## src/rtl/issue_ctrl_pkg.sv

```systemverilog
// Shared constants for the issue stage: instruction IDs, ID width, MUL/DIV FSM encodings.
// Also defines `INST_ID_LEN, `On and `Off for files that still use the macro forms.
`ifndef ISSUE_CTRL_DEFS_SV
`define ISSUE_CTRL_DEFS_SV
`define INST_ID_LEN 6
`define On  1'b1
`define Off 1'b0
`endif

package issue_ctrl_pkg;

  localparam int INST_ID_LEN = `INST_ID_LEN;

  localparam logic [0:0] MD_IDLE = 1'b0;
  localparam logic [0:0] MD_BUSY = 1'b1;

  // ID 0 and anything not listed decodes as an unknown instruction
  localparam logic [INST_ID_LEN-1:0] ID_ADD    = 6'd1;
  localparam logic [INST_ID_LEN-1:0] ID_SUB    = 6'd2;
  localparam logic [INST_ID_LEN-1:0] ID_SLL    = 6'd3;
  localparam logic [INST_ID_LEN-1:0] ID_SLT    = 6'd4;
  localparam logic [INST_ID_LEN-1:0] ID_SLTU   = 6'd5;
  localparam logic [INST_ID_LEN-1:0] ID_XOR    = 6'd6;
  localparam logic [INST_ID_LEN-1:0] ID_SRL    = 6'd7;
  localparam logic [INST_ID_LEN-1:0] ID_SRA    = 6'd8;
  localparam logic [INST_ID_LEN-1:0] ID_OR     = 6'd9;
  localparam logic [INST_ID_LEN-1:0] ID_AND    = 6'd10;
  localparam logic [INST_ID_LEN-1:0] ID_ADDI   = 6'd11;
  localparam logic [INST_ID_LEN-1:0] ID_SLTI   = 6'd12;
  localparam logic [INST_ID_LEN-1:0] ID_SLTIU  = 6'd13;
  localparam logic [INST_ID_LEN-1:0] ID_XORI   = 6'd14;
  localparam logic [INST_ID_LEN-1:0] ID_ORI    = 6'd15;
  localparam logic [INST_ID_LEN-1:0] ID_ANDI   = 6'd16;
  localparam logic [INST_ID_LEN-1:0] ID_SLLI   = 6'd17;
  localparam logic [INST_ID_LEN-1:0] ID_SRLI   = 6'd18;
  localparam logic [INST_ID_LEN-1:0] ID_SRAI   = 6'd19;
  localparam logic [INST_ID_LEN-1:0] ID_LB     = 6'd20;
  localparam logic [INST_ID_LEN-1:0] ID_LH     = 6'd21;
  localparam logic [INST_ID_LEN-1:0] ID_LW     = 6'd22;
  localparam logic [INST_ID_LEN-1:0] ID_LBU    = 6'd23;
  localparam logic [INST_ID_LEN-1:0] ID_LHU    = 6'd24;
  localparam logic [INST_ID_LEN-1:0] ID_SB     = 6'd25;
  localparam logic [INST_ID_LEN-1:0] ID_SH     = 6'd26;
  localparam logic [INST_ID_LEN-1:0] ID_SW     = 6'd27;
  localparam logic [INST_ID_LEN-1:0] ID_BEQ    = 6'd28;
  localparam logic [INST_ID_LEN-1:0] ID_BNE    = 6'd29;
  localparam logic [INST_ID_LEN-1:0] ID_BLT    = 6'd30;
  localparam logic [INST_ID_LEN-1:0] ID_BGE    = 6'd31;
  localparam logic [INST_ID_LEN-1:0] ID_BLTU   = 6'd32;
  localparam logic [INST_ID_LEN-1:0] ID_BGEU   = 6'd33;
  localparam logic [INST_ID_LEN-1:0] ID_LUI    = 6'd34;
  localparam logic [INST_ID_LEN-1:0] ID_AUIPC  = 6'd35;
  localparam logic [INST_ID_LEN-1:0] ID_JAL    = 6'd36;
  localparam logic [INST_ID_LEN-1:0] ID_JALR   = 6'd37;
  localparam logic [INST_ID_LEN-1:0] ID_MUL    = 6'd38;
  localparam logic [INST_ID_LEN-1:0] ID_MULH   = 6'd39;
  localparam logic [INST_ID_LEN-1:0] ID_MULHSU = 6'd40;
  localparam logic [INST_ID_LEN-1:0] ID_MULHU  = 6'd41;
  localparam logic [INST_ID_LEN-1:0] ID_DIV    = 6'd42;
  localparam logic [INST_ID_LEN-1:0] ID_DIVU   = 6'd43;
  localparam logic [INST_ID_LEN-1:0] ID_REM    = 6'd44;
  localparam logic [INST_ID_LEN-1:0] ID_REMU   = 6'd45;

  typedef struct packed {
    logic rs1_re;
    logic rs2_re;
    logic rd_we;
    logic mem_re;
    logic mem_we;
    logic muldiv;
  } dec_t;

endpackage

```

## src/rtl/issue_scoreboard.sv

```systemverilog
// Pending-writer scoreboard: one bit per register, set on issue, cleared by writeback or flush.
// With ISSUE_WB_BYPASS_EN defined, same-cycle writebacks hide pending bits from the lookups.
module issue_scoreboard
  import issue_ctrl_pkg::*;
#(
  parameter int REG_NUM  = 32,
  parameter int REG_AW   = 5,
  parameter int WB_PORTS = 2
) (
  input  logic                       clk,
  input  logic                       rst,
  input  logic                       set_en,
  input  logic [REG_AW-1:0]          set_rd,
  input  logic [WB_PORTS-1:0]        wb_valid,
  input  logic [WB_PORTS*REG_AW-1:0] wb_rd,
  input  logic                       flush_clr_en,
  input  logic [REG_AW-1:0]          flush_clr_rd,
  input  logic [REG_AW-1:0]          rs1,
  input  logic [REG_AW-1:0]          rs2,
  input  logic [REG_AW-1:0]          rd,
  output logic                       rs1_pend,
  output logic                       rs2_pend,
  output logic                       rd_pend,
  output logic [REG_NUM-1:0]         pending
);

  logic [REG_NUM-1:0] sb;
  logic [REG_NUM-1:0] wb_mask;
  logic [REG_NUM-1:0] clr_mask;
  logic [REG_NUM-1:0] set_mask;
  logic [REG_NUM-1:0] sb_nxt;
  logic [REG_NUM-1:0] visible;

  always_comb begin
    wb_mask = '0;
    for (int p = 0; p < WB_PORTS; p++) begin
      if (wb_valid[p] && (wb_rd[p*REG_AW +: REG_AW] != '0))
        wb_mask[wb_rd[p*REG_AW +: REG_AW]] = 1'b1;
    end
  end

  // set is applied after the clears: a newer writer outranks a retiring one
  always_comb begin
    clr_mask = wb_mask;
    if (flush_clr_en && (flush_clr_rd != '0))
      clr_mask[flush_clr_rd] = 1'b1;
    set_mask = '0;
    if (set_en && (set_rd != '0))
      set_mask[set_rd] = 1'b1;
    sb_nxt    = (sb & ~clr_mask) | set_mask;
    sb_nxt[0] = 1'b0;
  end

  always_ff @(posedge clk or posedge rst) begin
    if (rst)
      sb <= '0;
    else
      sb <= sb_nxt;
  end

`ifdef ISSUE_WB_BYPASS_EN
  assign visible = sb & ~wb_mask;
`else
  assign visible = sb;
`endif

  assign rs1_pend = visible[rs1];
  assign rs2_pend = visible[rs2];
  assign rd_pend  = visible[rd];
  assign pending  = sb;

endmodule

```

## src/rtl/issue_ctrl.sv

```systemverilog
// ID->EX issue stage: decode, scoreboard hazard stall, MUL/DIV occupancy FSM, valid/ready issue register.
// Optional macro ISSUE_WB_BYPASS_EN lets same-cycle writebacks satisfy RAW/WAW checks.
//
// state   | meaning
// MD_IDLE | MUL/DIV unit free, a muldiv op may issue
// MD_BUSY | MUL/DIV unit occupied, md_cnt counts down remaining cycles
module issue_ctrl
  import issue_ctrl_pkg::*;
#(
  parameter int REG_NUM  = 32,
  parameter int REG_AW   = 5,
  parameter int WB_PORTS = 2,
  parameter int MUL_LAT  = 3,
  parameter int DIV_LAT  = 33
) (
  input  logic                       clk,
  input  logic                       rst,
  input  logic                       id_valid_i,
  output logic                       id_ready_o,
  input  logic [INST_ID_LEN-1:0]     instr_id_i,
  input  logic [REG_AW-1:0]          rs1_i,
  input  logic [REG_AW-1:0]          rs2_i,
  input  logic [REG_AW-1:0]          rd_i,
  input  logic                       ex_ready_i,
  input  logic                       flush_i,
  input  logic [WB_PORTS-1:0]        wb_valid_i,
  input  logic [WB_PORTS*REG_AW-1:0] wb_rd_i,
  output logic                       ex_valid_o,
  output logic [INST_ID_LEN-1:0]     ex_instr_id_o,
  output logic                       ex_rs1_re_o,
  output logic                       ex_rs2_re_o,
  output logic                       ex_rd_we_o,
  output logic                       ex_mem_re_o,
  output logic                       ex_mem_we_o,
  output logic                       ex_muldiv_o,
  output logic [REG_AW-1:0]          ex_rd_o,
  output logic                       muldiv_busy_o,
  output logic [REG_NUM-1:0]         sb_pending_o
);

  localparam int MAX_LAT = (MUL_LAT > DIV_LAT) ? MUL_LAT : DIV_LAT;
  localparam int CNT_W   = (MAX_LAT > 1) ? $clog2(MAX_LAT) : 1;
  localparam logic [CNT_W-1:0] MUL_LD = CNT_W'(MUL_LAT - 1);
  localparam logic [CNT_W-1:0] DIV_LD = CNT_W'(DIV_LAT - 1);

  dec_t             dec;
  logic             is_div;
  logic             rs1_pend;
  logic             rs2_pend;
  logic             rd_pend;
  logic             raw;
  logic             waw;
  logic             md_stall;
  logic             stall;
  logic             can_load;
  logic             issue;
  logic             flush_clr_en;
  logic [0:0]       md_state;
  logic [CNT_W-1:0] md_cnt;
  logic [CNT_W-1:0] md_ld;

  always_comb begin
    dec    = '0;
    is_div = 1'b0;
    case (instr_id_i)
      ID_ADD, ID_SUB, ID_SLL, ID_SLT, ID_SLTU,
      ID_XOR, ID_SRL, ID_SRA, ID_OR, ID_AND: begin
        dec.rs1_re = 1'b1;
        dec.rs2_re = 1'b1;
        dec.rd_we  = 1'b1;
      end
      ID_ADDI, ID_SLTI, ID_SLTIU, ID_XORI, ID_ORI,
      ID_ANDI, ID_SLLI, ID_SRLI, ID_SRAI, ID_JALR: begin
        dec.rs1_re = 1'b1;
        dec.rd_we  = 1'b1;
      end
      ID_LB, ID_LH, ID_LW, ID_LBU, ID_LHU: begin
        dec.rs1_re = 1'b1;
        dec.rd_we  = 1'b1;
        dec.mem_re = 1'b1;
      end
      ID_SB, ID_SH, ID_SW: begin
        dec.rs1_re = 1'b1;
        dec.rs2_re = 1'b1;
        dec.mem_we = 1'b1;
      end
      ID_BEQ, ID_BNE, ID_BLT, ID_BGE, ID_BLTU, ID_BGEU: begin
        dec.rs1_re = 1'b1;
        dec.rs2_re = 1'b1;
      end
      ID_LUI, ID_AUIPC, ID_JAL: begin
        dec.rd_we = 1'b1;
      end
      ID_MUL, ID_MULH, ID_MULHSU, ID_MULHU: begin
        dec.rs1_re = 1'b1;
        dec.rs2_re = 1'b1;
        dec.rd_we  = 1'b1;
        dec.muldiv = 1'b1;
      end
      ID_DIV, ID_DIVU, ID_REM, ID_REMU: begin
        dec.rs1_re = 1'b1;
        dec.rs2_re = 1'b1;
        dec.rd_we  = 1'b1;
        dec.muldiv = 1'b1;
        is_div     = 1'b1;
      end
      default: ;
    endcase
  end

  issue_scoreboard #(
    .REG_NUM  (REG_NUM),
    .REG_AW   (REG_AW),
    .WB_PORTS (WB_PORTS)
  ) u_sb (
    .clk          (clk),
    .rst          (rst),
    .set_en       (issue & dec.rd_we),
    .set_rd       (rd_i),
    .wb_valid     (wb_valid_i),
    .wb_rd        (wb_rd_i),
    .flush_clr_en (flush_clr_en),
    .flush_clr_rd (ex_rd_o),
    .rs1          (rs1_i),
    .rs2          (rs2_i),
    .rd           (rd_i),
    .rs1_pend     (rs1_pend),
    .rs2_pend     (rs2_pend),
    .rd_pend      (rd_pend),
    .pending      (sb_pending_o)
  );

  assign raw      = (dec.rs1_re & rs1_pend) | (dec.rs2_re & rs2_pend);
  assign waw      = dec.rd_we & (rd_i != '0) & rd_pend;
  assign md_stall = dec.muldiv & (md_state == MD_BUSY);
  assign stall    = raw | waw | md_stall;

  assign can_load   = ~ex_valid_o | ex_ready_i;
  assign id_ready_o = can_load & ~stall & ~flush_i;
  assign issue      = id_valid_i & id_ready_o;

  // a flushed producer will never write back, so release its register
  assign flush_clr_en = flush_i & ex_valid_o & ex_rd_we_o & (ex_rd_o != '0);

  always_ff @(posedge clk or posedge rst) begin
    if (rst) begin
      ex_valid_o    <= 1'b0;
      ex_instr_id_o <= '0;
      ex_rs1_re_o   <= 1'b0;
      ex_rs2_re_o   <= 1'b0;
      ex_rd_we_o    <= 1'b0;
      ex_mem_re_o   <= 1'b0;
      ex_mem_we_o   <= 1'b0;
      ex_muldiv_o   <= 1'b0;
      ex_rd_o       <= '0;
    end else if (flush_i) begin
      ex_valid_o <= 1'b0;
    end else if (issue) begin
      ex_valid_o    <= 1'b1;
      ex_instr_id_o <= instr_id_i;
      ex_rs1_re_o   <= dec.rs1_re;
      ex_rs2_re_o   <= dec.rs2_re;
      ex_rd_we_o    <= dec.rd_we;
      ex_mem_re_o   <= dec.mem_re;
      ex_mem_we_o   <= dec.mem_we;
      ex_muldiv_o   <= dec.muldiv;
      ex_rd_o       <= rd_i;
    end else if (ex_ready_i) begin
      ex_valid_o <= 1'b0;
    end
  end

  assign md_ld = is_div ? DIV_LD : MUL_LD;

  // the issue cycle counts as the first occupied cycle, so BUSY lasts LAT-1 cycles
  always_ff @(posedge clk or posedge rst) begin
    if (rst) begin
      md_state <= MD_IDLE;
      md_cnt   <= '0;
    end else begin
      case (md_state)
        MD_IDLE: begin
          if (issue && dec.muldiv) begin
            md_cnt   <= md_ld;
            md_state <= (md_ld != '0) ? MD_BUSY : MD_IDLE;
          end
        end
        default: begin
          md_cnt <= md_cnt - CNT_W'(1);
          if (md_cnt == CNT_W'(1))
            md_state <= MD_IDLE;
        end
      endcase
    end
  end

  assign muldiv_busy_o = (md_state == MD_BUSY);

endmodule

```

## config.mk

```make
export PLATFORM = asap7
export DESIGN_NAME = issue_ctrl
export DESIGN_NICKNAME = d
export VERILOG_FILES = /design/src/rtl/issue_ctrl_pkg.sv /design/src/rtl/issue_scoreboard.sv /design/src/rtl/issue_ctrl.sv
export SDC_FILE = /design/constraint.sdc
export NUM_CORES = 1
export LEC_CHECK = 0
export BUFFER_PORTS_ARGS = -buffer_cell BUFx2_ASAP7_75t_R
export CAP_MARGIN = 20
export CORE_MARGIN = 1
export CORE_UTILIZATION = 50
export CORNER = WC
export CTS_BUF_LIST = BUFx4_ASAP7_75t_R
export DETAILED_ROUTE_END_ITERATION = 8
export PLACE_DENSITY_LB_ADDON = 0.08
export SYNTH_ARGS = -nofsm -noshare
export SYNTH_HDL_FRONTEND = slang
export SYNTH_SLANG_ARGS = --single-unit
export TNS_END_PERCENT = 30
```

## constraint.sdc

```tcl
# times in ps, capacitances in fF
create_clock -name clk -period 710 [get_ports clk]
set_input_delay 35.5 -clock clk [delete_from_list [all_inputs] [get_ports clk]]
set_output_delay 35.5 -clock clk [all_outputs]
set_load 10 [all_outputs]
```

### Word-level counts from Yosys, hierarchy flattened

Index checks and enable logic that the tools add are counted.
W data, S select, Z words.

* register bits: 56
* input bits: 38
* output and inout bits: 52
* logic and storage cells: 152

* add/sub/neg operators: 1
* $lt $le $gt $ge: 10
* equal/unequal tests: 46
* muxes and demuxes: 35
* bitwise gates (word level): 24
* reductions and logical operators: 24

Operators by type and width (number)
* $mux W32: 4
* $eq A6 B5 Y1 const B: 16
* $or A32 B32 Y32: 3
* $eq A6 B6 Y1 const B: 14
* $eq A6 B4 Y1 const B: 8
* $reduce_or A42 Y1: 1
* $lt A5 B6 Y1 const B: 6
* $reduce_or A36 Y1: 1
* $and A32 B32 Y32: 1
* $not A32 Y32: 1
* $reduce_or A27 Y1: 1
* $eq A6 B3 Y1 const B: 4
* $mux W1: 21
* $demux W1 S5: 4
* $ge A5 B1 Y1 const B: 4
* $reduce_bool A5 Y1: 4
* $mux W6: 3
* $bmux W1 S5: 3
* $and A1 B1 Y1: 12
* $eq A6 B1 Y1 const B: 2
* $eq A6 B2 Y1 const B: 2
* $logic_and A1 B1 Y1: 9
* $reduce_or A8 Y1: 1
* $reduce_bool A6 Y1: 1
* other kinds (9): 14

### Longest topological paths before layout

Gate-level depths: netlist (run 1).

* depth after elaboration: 15
* mapped depth: 12
* mapped depth without buffers: 8

### Hierarchy

Synthesis (run 1) repeated with hierarchy kept, for this count alone.

* cells, all modules: 648
* area total of the unflattened synthesis: 75.204 µm²

By module, submodules not included
* issue_scoreboard: instances 1, cells an instance 458, area an instance 50.199 µm², seq. area each 11.751 µm²
* issue_ctrl: instances 1, cells an instance 190, area an instance 25.005 µm², seq. area each 9.477 µm²

### Worst setup path before layout (run 1)

OpenSTA, ideal clock, no wires.

* path type: register to register
* start: register u_sb.sb[29], in the netlist u_sb.pending[29]
* end: register u_sb.sb[3], in the netlist u_sb.pending[3]
* setup time: 35.8 ps
* arrival time: 588.2 ps
* required time: 674.2 ps
* path slack: 86.0 ps
* cell stages (with the launch flop): 11
* buffers on the path: 2
* clock period less this slack: 624.0 ps
* cell sequence: DFFASRHQNx1 -> INVx1 -> OA211x2 -> OA21x2 -> OR4x1 -> OA31x2 -> OR3x1 -> BUFx6f -> BUFx4f -> OR5x1 -> NAND2x1

* cells in the longest elaborated chain, start to end: 14
* elaborated cells between the ends (all ways): 20
* classes of those cells: mux (7); bitwise (12); reduce/logical (1)

RTL lines
* start, declared: line issue_scoreboard.sv:27 `logic [REG_NUM-1:0] sb;`
* start signal, assigned: line issue_scoreboard.sv:58 `sb <= sb_nxt;`
* $bmux W1 S5 (on tied branches): line issue_scoreboard.sv:67, issue_scoreboard.sv:68
* $mux W1 (on tied branches): line issue_scoreboard.sv:67, issue_scoreboard.sv:68
* $and A1 B1 Y1: line issue_ctrl.sv:133 `assign raw = (dec.rs1_re & rs1_pend) | (dec.rs2_re & rs2_pend);`
* $or A1 B1 Y1: line issue_ctrl.sv:133
* $or A1 B1 Y1 * (2 in series): line issue_ctrl.sv:136 `assign stall = raw | waw | md_stall;`
* $not A1 Y1 *: line issue_ctrl.sv:139 `assign id_ready_o = can_load & ~stall & ~flush_i;`
* $and A1 B1 Y1 * (2 in series): line issue_ctrl.sv:139
* $and A1 B1 Y1 *: line issue_ctrl.sv:140 `assign issue = id_valid_i & id_ready_o;`
* $and A1 B1 Y1 *: line issue_ctrl.sv:118 `.set_en (issue & dec.rd_we),`
* $logic_and A1 B1 Y1 *: line issue_scoreboard.sv:48 `if (set_en && (set_rd != '0))`
* $mux W32 *: line issue_scoreboard.sv:48
* $or A32 B32 Y32 *: line issue_scoreboard.sv:50 `sb_nxt = (sb & ~clr_mask) | set_mask;`
* via u_sb.sb_nxt[3]: line issue_scoreboard.sv:31 `logic [REG_NUM-1:0] sb_nxt;`

The timed path passes the listed nets; every way through them passes the cells marked *. The select of a mux whose other input is x is not followed.
A chain may end at the register's enable or synchronous reset.

### Final worst setup path (run 1)

* start: register u_sb.sb[31], in the netlist u_sb.pending[31]
* end: output port id_ready_o

* cells in the longest elaborated chain, start to end: 9
* elaborated cells between the ends (all ways): 15
* classes of those cells: mux (6); bitwise (9)

RTL lines
* $bmux W1 S5 (on tied branches): line issue_scoreboard.sv:67, issue_scoreboard.sv:68
* $mux W1 (on tied branches): line issue_scoreboard.sv:67, issue_scoreboard.sv:68
* $and A1 B1 Y1: line issue_ctrl.sv:133
* $or A1 B1 Y1: line issue_ctrl.sv:133
* $or A1 B1 Y1 * (2 in series): line issue_ctrl.sv:136
* $not A1 Y1 *: line issue_ctrl.sv:139
* $and A1 B1 Y1 * (2 in series): line issue_ctrl.sv:139
* end, declared: line issue_ctrl.sv:19 `output logic id_ready_o,`

Mark *: on every way between the ends. The rest lies on a longest branch, timed or not. The select of a mux whose other input is x is not followed.

==> results of run 1 <==
metal layers:
layer	share of wire, %	vias to the layer above
M1	-	2360
M5	3.0	0
M7	0	-
M6	0	0
M3	47	630
M2	35	3519
M4	15	81
cells in the final DEF (no fill, tap or decap), types with 2 or more instances in the layout:
cell	n
OR5x1	14
OA21x2	28
INVx2	2
AND4x1	10
NOR2x1	17
AO21x1	55
OAI22x1	8
AND2x2	29
TIEHIx1	56
AOI221x1	7
OA31x2	2
OAI21x1	11
DFFASRHQNx1	56
AND3x1	49
AO22x1	3
AOI21x1	11
XOR2x2	2
BUFx4	5
AOI22x1	2
BUFx2	98
INVx1	89
AO221x1	31
XNOR2x2	3
OR4x1	3
NAND2x1	48
AO32x1	2
OR2x2	3
OA211x2	32
OR3x1	43
worst max-delay path: stages (launching register included):
cell	delay, ps
DFFASRHQNx1	133
NAND2x1	23
OA211x2	60
OR3x1	45
AO221x1	48
OA211x2	65
NOR3x1	45
OA21x2	45
BUFx2	57
power groups by stage:
| stage | clock (mW) | combinational [mW] | sequential [mW] |
|---|---|---|---|
| global route | 0.0368 | 0.263 | 0.134 |
| detailed placement | 0 | 0.253 | 0.134 |
| global placement | 0 | 0.251 | 0.134 |
| floorplan | 0 | 0.214 | 0.125 |
| CTS | 0.0349 | 0.254 | 0.132 |
| finish | 0.0347 | 0.254 | 0.133 |
state kept, by name (all words and copies together), names as in the netlist:
register	flops
ex_mem_we_o	1
ex_muldiv_o	1
md_cnt	6
ex_instr_id_o	6
ex_rd_we_o	1
ex_rd_o	5
ex_mem_re_o	1
muldiv_busy_o	1
ex_rs2_re_o	1
ex_valid_o	1
ex_rs1_re_o	1
u_sb.pending	31
final timing paths:
kind	startpoint	endpoint	slack [ps]	cells past startpoint
min in group asynchronous	rst	md_cnt[2]$_DFFE_PP0P_	22	3
worst max-delay path	u_sb.pending[31]$_DFF_PP0_	id_ready_o	61	8
worst max register to register	u_sb.pending[31]$_DFF_PP0_	u_sb.pending[22]$_DFF_PP0_	81	9
max in group asynchronous	rst	u_sb.pending[31]$_DFF_PP0_	502	4
worst min register to register	ex_muldiv_o$_DFFE_PP0P_	ex_muldiv_o$_DFFE_PP0P_	84	1
worst min-delay path	rd_i[2]	u_sb.pending[11]$_DFF_PP0_	7	3
cell type report:
class / count / area [µm²]
clock buffers: 5 / 0.510
repair buffers: 99 / 7.23
well taps: 88 / 2.57
flip-flops and latches: 56 / 21.2
inverters: 90 / 3.95
multi-input cells: 418 / 43.6
fillers: 808 / 60.1
tie cells: 57 / 2.49
clock inverters: 2 / 0.146
stage by stage:
stage                     util, %  hold WS [ps]  instance area [µm²]
after floorplan                 -          55.0                 74.3
after global placement       57.0          82.6                 80.8
after detailed placement     57.0          83.2                 80.8
after CTS                    57.6         0.493                 81.6
after global routing         57.6          1.94                 81.7
final                        57.6          6.68                 81.7
cells by family after synthesis:
kind of cell / count (synthesis)
AO/OA/AOI/OAI: 195
AND/OR/NAND/NOR: 218
other: 2
buffers and inverters: 125
XOR/XNOR: 5
flip-flops: 56
==> qor.csv, run 1 <==
stage,metric,value,unit
outcome,status,"finished, final reports clean",
logic_synthesis,ys_types,37,
timing,max_slew.worst_pin.slew,251,ps
logic_synthesis,synthAdderAreaFrac,0,%
place,preCtsSetupSlack,75.3,ps
route,routed-wl-m3,933,µm
power,ir_drop,1220,µV
power,combPwrFrac,60.2,%
die,start_util,50.7,%
clock_network,clock_sinks,56,
die,dieWidth,14.0,µm
place,hpwl,1540,µm
logic_synthesis,synth_cells,601,
logic_synthesis,synth-simple-area-share,27.6,%
grt,grt_busiest_layer,M2,
logic_synthesis,yosys_warnings,1,
place,numPlacedInstances,804,
route,drt_pass1_iterations,4,
power,leakagePower,746,nW
logic_synthesis,yosysSeqAreaShare,29.5,%
place,numPortBuffers,88,
logic_synthesis,synth_comb_area_leader,compound AO/OA/AOI/OAI gates,
place,gp_congestion,0.628,
clock_network,cts-resized-gates,0,
timing,skew,7.60,ps
logic_synthesis,syn_area,71.9,µm²
setup_path,endpoint_kind,output port,
timing,tns,0,ps
grt,grt_pass1_vias,5693,
clock_network,clkSlewWorstSetupHoldPaths,46,ps
clock_network,cts_tree,done,
power,switching_share,51.9,%
clock_network,cts_setup_buffers,0,
logic_synthesis,yosys.area_share.xor_xnor,1.12,%
die,dieHeight,14.0,µm
route,dr_wl_m4,290,µm
timing,hold_viol_final,0,
final_layout,drive_gt1_share,28.6,%
power,power,422,µW
logic_synthesis,synth-main-ff-cell,DFFASRHQNx1,
clock_network,cts_root_buffer,BUFx4,
power,switchingPower,219,µW
power,p_int,202,µW
power,clockPowerShare,8.2,%
clock_network,clk_latency,91,ps
clock_network,ctsHoldBuffers,3,
grt,grtUsagem4,3.33,%
route,drt-vias-per-instance,8.09,
die,core-area,142,µm²
logic_synthesis,synth_compound_area_share,31.9,%
logic_synthesis,syn_area_per_cell,0.120,µm²
timing,finalCritPeriodShare,91.4,%
setup_path,critPathLaunchType,flip-flop,
setup_path,arrival,613,ps
setup_path,cp_max_fo,7,
clock_network,numCtsBuffers,5,
grt,grt_pass1_wl,3000,µm
logic_synthesis,synth_top_area_share,29.5,%
grt,use_m2,29.8,%
route,wl_per_cell,2.43,µm
grt,grt_remaining_overflow,0,
logic_synthesis,ys_top_cells_by_area,"DFFASRHQNx1 (30%), AO21x1 (6.7%), AO221x1 (6.3%)",
grt,grt_max_degree,37,
final_layout,n_antenna_cell,0,
grt,use_m3,23.6,%
logic_synthesis,ys_ff_latch,56,
timing,slew_headroom,21.7,%
route,vias,6590,
route,wl_m2,695,µm
setup_path,worst-setup-path-type,reg2out,
timing,finalSetupViolCount,0,
die,dieArea,196,µm²
final_layout,final_cells,815,
route,wl,1980,µm
job,drv_cap,0,
power,powerDensity,5160,nW/µm²
logic_synthesis,yosys.cell_count.top_type,INVx1,
clock_network,htree_levels,2,
route,drc,0,
timing,max_freq,1540,MHz
timing,fin_crit,649,ps
logic_synthesis,async_flop_share,100,%
timing,finalWorstSetupSlack,61.0,ps
clock_network,clockBufferDepth,2,
hold_path,worst_hold_path_type,in2reg,
timing,drv_slew,0,
setup_path,critical_path_required,675,ps
final_layout,syn2layout_area_growth,13.7,%
die,rows,44,
logic_synthesis,synthTopCellsByCount,"INVx1 (90), DFFASRHQNx1 (56), AO21x1 (55), AND3x1 (49), NAND2x1 (48)",
grt,track_usage,12.2,%
route,antenna_left,0,
power,pwr-share-seq,31.5,%
logic_synthesis,yosys.area.top_type,DFFASRHQNx1,
die,io-pin-count,90,
timing,grt_setup_unrepaired,no,
route,drt_iter0_drc,240,
final_layout,nets,765,
Power figures use the tool's default switching activity.
==> inputs of run 2 (changes only) <==
Settings changed: PLACE_DENSITY from default to 0.77, PLACE_DENSITY_LB_ADDON 0.08 to default.
==> qor.csv, run 2 (synthesized netlist as in run 1, its figures left out) <==
stage,metric,value,unit
route,vias,6415,
clock_network,htree_levels,2,
grt,grt_pass1_wl,2930,µm
power,ir_drop,1510,µV
power,switchingPower,218,µW
timing,tns,0,ps
setup_path,crit_end,id_ready_o,
outcome,status,"finished, violations left",
timing,fin_crit,649,ps
timing,hold_ws,-0.692,ps
timing,finalSetupViolCount,0,
setup_path,r2r_cells,9,
die,dieArea,196,µm²
power,pwr-share-seq,31.2,%
setup_path,worst-setup-path-type,reg2out,
route,drt_pass1_iterations,5,
setup_path,reg2reg_from,u_sb.pending[19]$_DFF_PP0_,
die,dieHeight,14.0,µm
route,wl,1920,µm
setup_path,endpoint_kind,output port,
final_layout,layout_commonest_cell,BUFx2,
route,drt_iter0_drc,249,
timing,slew_headroom,25.0,%
route,antenna_left,0,
power,switching_share,51.5,%
clock_network,cts_setup_buffers,0,
setup_path,arrival,613,ps
clock_network,cts_root_buffer,BUFx4,
setup_path,cp_max_fo,7,
route,wl_per_cell,2.36,µm
route,highest_layer,M6,
clock_network,clkSlewWorstSetupHoldPaths,47,ps
power,p_int,204,µW
die,start_util,50.7,%
power,leakagePower,748,nW
setup_path,critical_path.startpoint,u_sb.pending[31]$_DFF_PP0_,
route,wl_m2,647,µm
final_layout,drive_gt1_share,28.5,%
timing,max_freq,1540,MHz
job,drv_cap,0,
die,rows,44,
clock_network,cts_tree,done,
route,routed-wl-m3,907,µm
clock_network,clockBufferDepth,2,
clock_network,numCtsBuffers,5,
outcome,violations,hold timing,
grt,grt_pass1_vias,5671,
timing,hold_viol_final,3,
final_layout,n_fill_cell,775,
hold_path,worst_hold_path_type,in2async,
route,drc,0,
power,powerDensity,5180,nW/µm²
final_layout,layout_common_cells,"BUFx2 (95), INVx1 (89), DFFASRHQNx1 (56), TIEHIx1 (56), AO21x1 (55)",
route,drt-vias-per-instance,7.88,
timing,max_slew.worst_pin.slew,240,ps
grt,grt_remaining_overflow,0,
power,combPwrFrac,60.0,%
clock_network,clock_sinks,56,
final_layout,n_antenna_cell,0,
clock_network,clk_latency,89,ps
grt,grt_max_degree,37,
die,core-area,142,µm²
route,dr_wl_m4,300,µm
power,clockPowerShare,8.8,%
place,numPortBuffers,88,
timing,grt_setup_unrepaired,no,
timing,drv_slew,0,
die,io-pin-count,90,
place,hpwl,1490,µm
die,dieWidth,14.0,µm
setup_path,r2r_slack,84,ps
grt,track_usage,11.7,%
timing,finalCritPeriodShare,91.3,%
final_layout,syn2layout_area_growth,13.7,%
setup_path,critical_path_required,675,ps
final_layout,largest_reg_flops,31,
final_layout,nets,763,
timing,skew,7.70,ps
place,gp_congestion,0.638,
setup_path,reg2reg_to,u_sb.pending[12]$_DFF_PP0_,
setup_path,critPathLaunchType,flip-flop,
final_layout,fin_util,57.6,%
## run 2: changes by cell type in the layout (fill, tap and decap cells not counted), sizes merged
| cell | before | now |
|---|---|---|
| BUF | 104 | 103 |
## run 2: timing repair
action / 4_1_cts / 5_1_grt
gates resized for setup: 0 / 0
hold endpoints to repair: 1 / 0
hold buffers: 2 / 0
## run 2: power groups by stage
stage	Clock [mW]	Combinational (mW)	Sequential [mW]
after floorplan	0	0.214	0.125
final	0.0373	0.254	0.132
after detailed placement	0	0.252	0.134
after CTS	0.0375	0.253	0.131
after global placement	0	0.250	0.133
after global routing	0.0394	0.262	0.134
## run 2: critical path, stage by stage, from the launching register on
cell	delay (ps)
DFFASRHQNx1	133
NAND2x1	23
OA211x2	60
OR3x1	45
AO221x1	44
OA211x2	63
NOR3x1	50
OA21x2	47
BUFx2	57
## run 2: how the worst min path moves through the flow
stage / start / endpoint / slack (ps) / cells past startpoint
2_1_floorplan: flush_i / ex_valid_o$_DFFE_PP0P_ / 55 / 2
3_3_place_gp: ex_muldiv_o$_DFFE_PP0P_ / ex_muldiv_o$_DFFE_PP0P_ / 83 / 1
3_5_place_dp: ex_muldiv_o$_DFFE_PP0P_ / ex_muldiv_o$_DFFE_PP0P_ / 85 / 1
4_1_cts: rst / md_cnt[3]$_DFFE_PP0P_ / 2 / 2
5_1_grt: rst / md_cnt[2]$_DFFE_PP0P_ / 3 / 2
6_report: rst / md_cnt[2]$_DFFE_PP0P_ / -0.7 / 2
## run 2: routing by layer
layer / up-vias / track usage [%]
M6: 0 / 0
M7: - / 0
M3: 619 / 23.2
M2: 3349 / 28.0
M4: 88 / 3.10
M1: 2357 / -
M5: 2 / 2.84
## run 2: metrics by stage
step	power [mW]	instances	setup slack [ps]	instance area [µm²]
2_1_floorplan	0.339	656	86.0	74.3
3_3_place_gp	0.384	804	83.2	80.8
3_5_place_dp	0.386	804	68.0	80.8
4_1_cts	0.422	814	64.5	81.7
5_1_grt	0.435	814	48.3	81.7
6_report	0.423	814	61.4	81.7
## run 2: layout make-up
cell class / instances / area, µm² / area share, %
Clock inverter: 2 / 0.190 / 0.232
Clock buffer: 6 / 0.612 / 0.749
Inverter: 90 / 3.95 / 4.83
Tap cell: 88 / 2.57 / 3.14
Multi-Input combinational cell: 418 / 43.6 / 53.3
Sequential cell: 56 / 21.2 / 26.0
Tie cell: 57 / 2.49 / 3.05
Timing Repair Buffer: 97 / 7.10 / 8.69
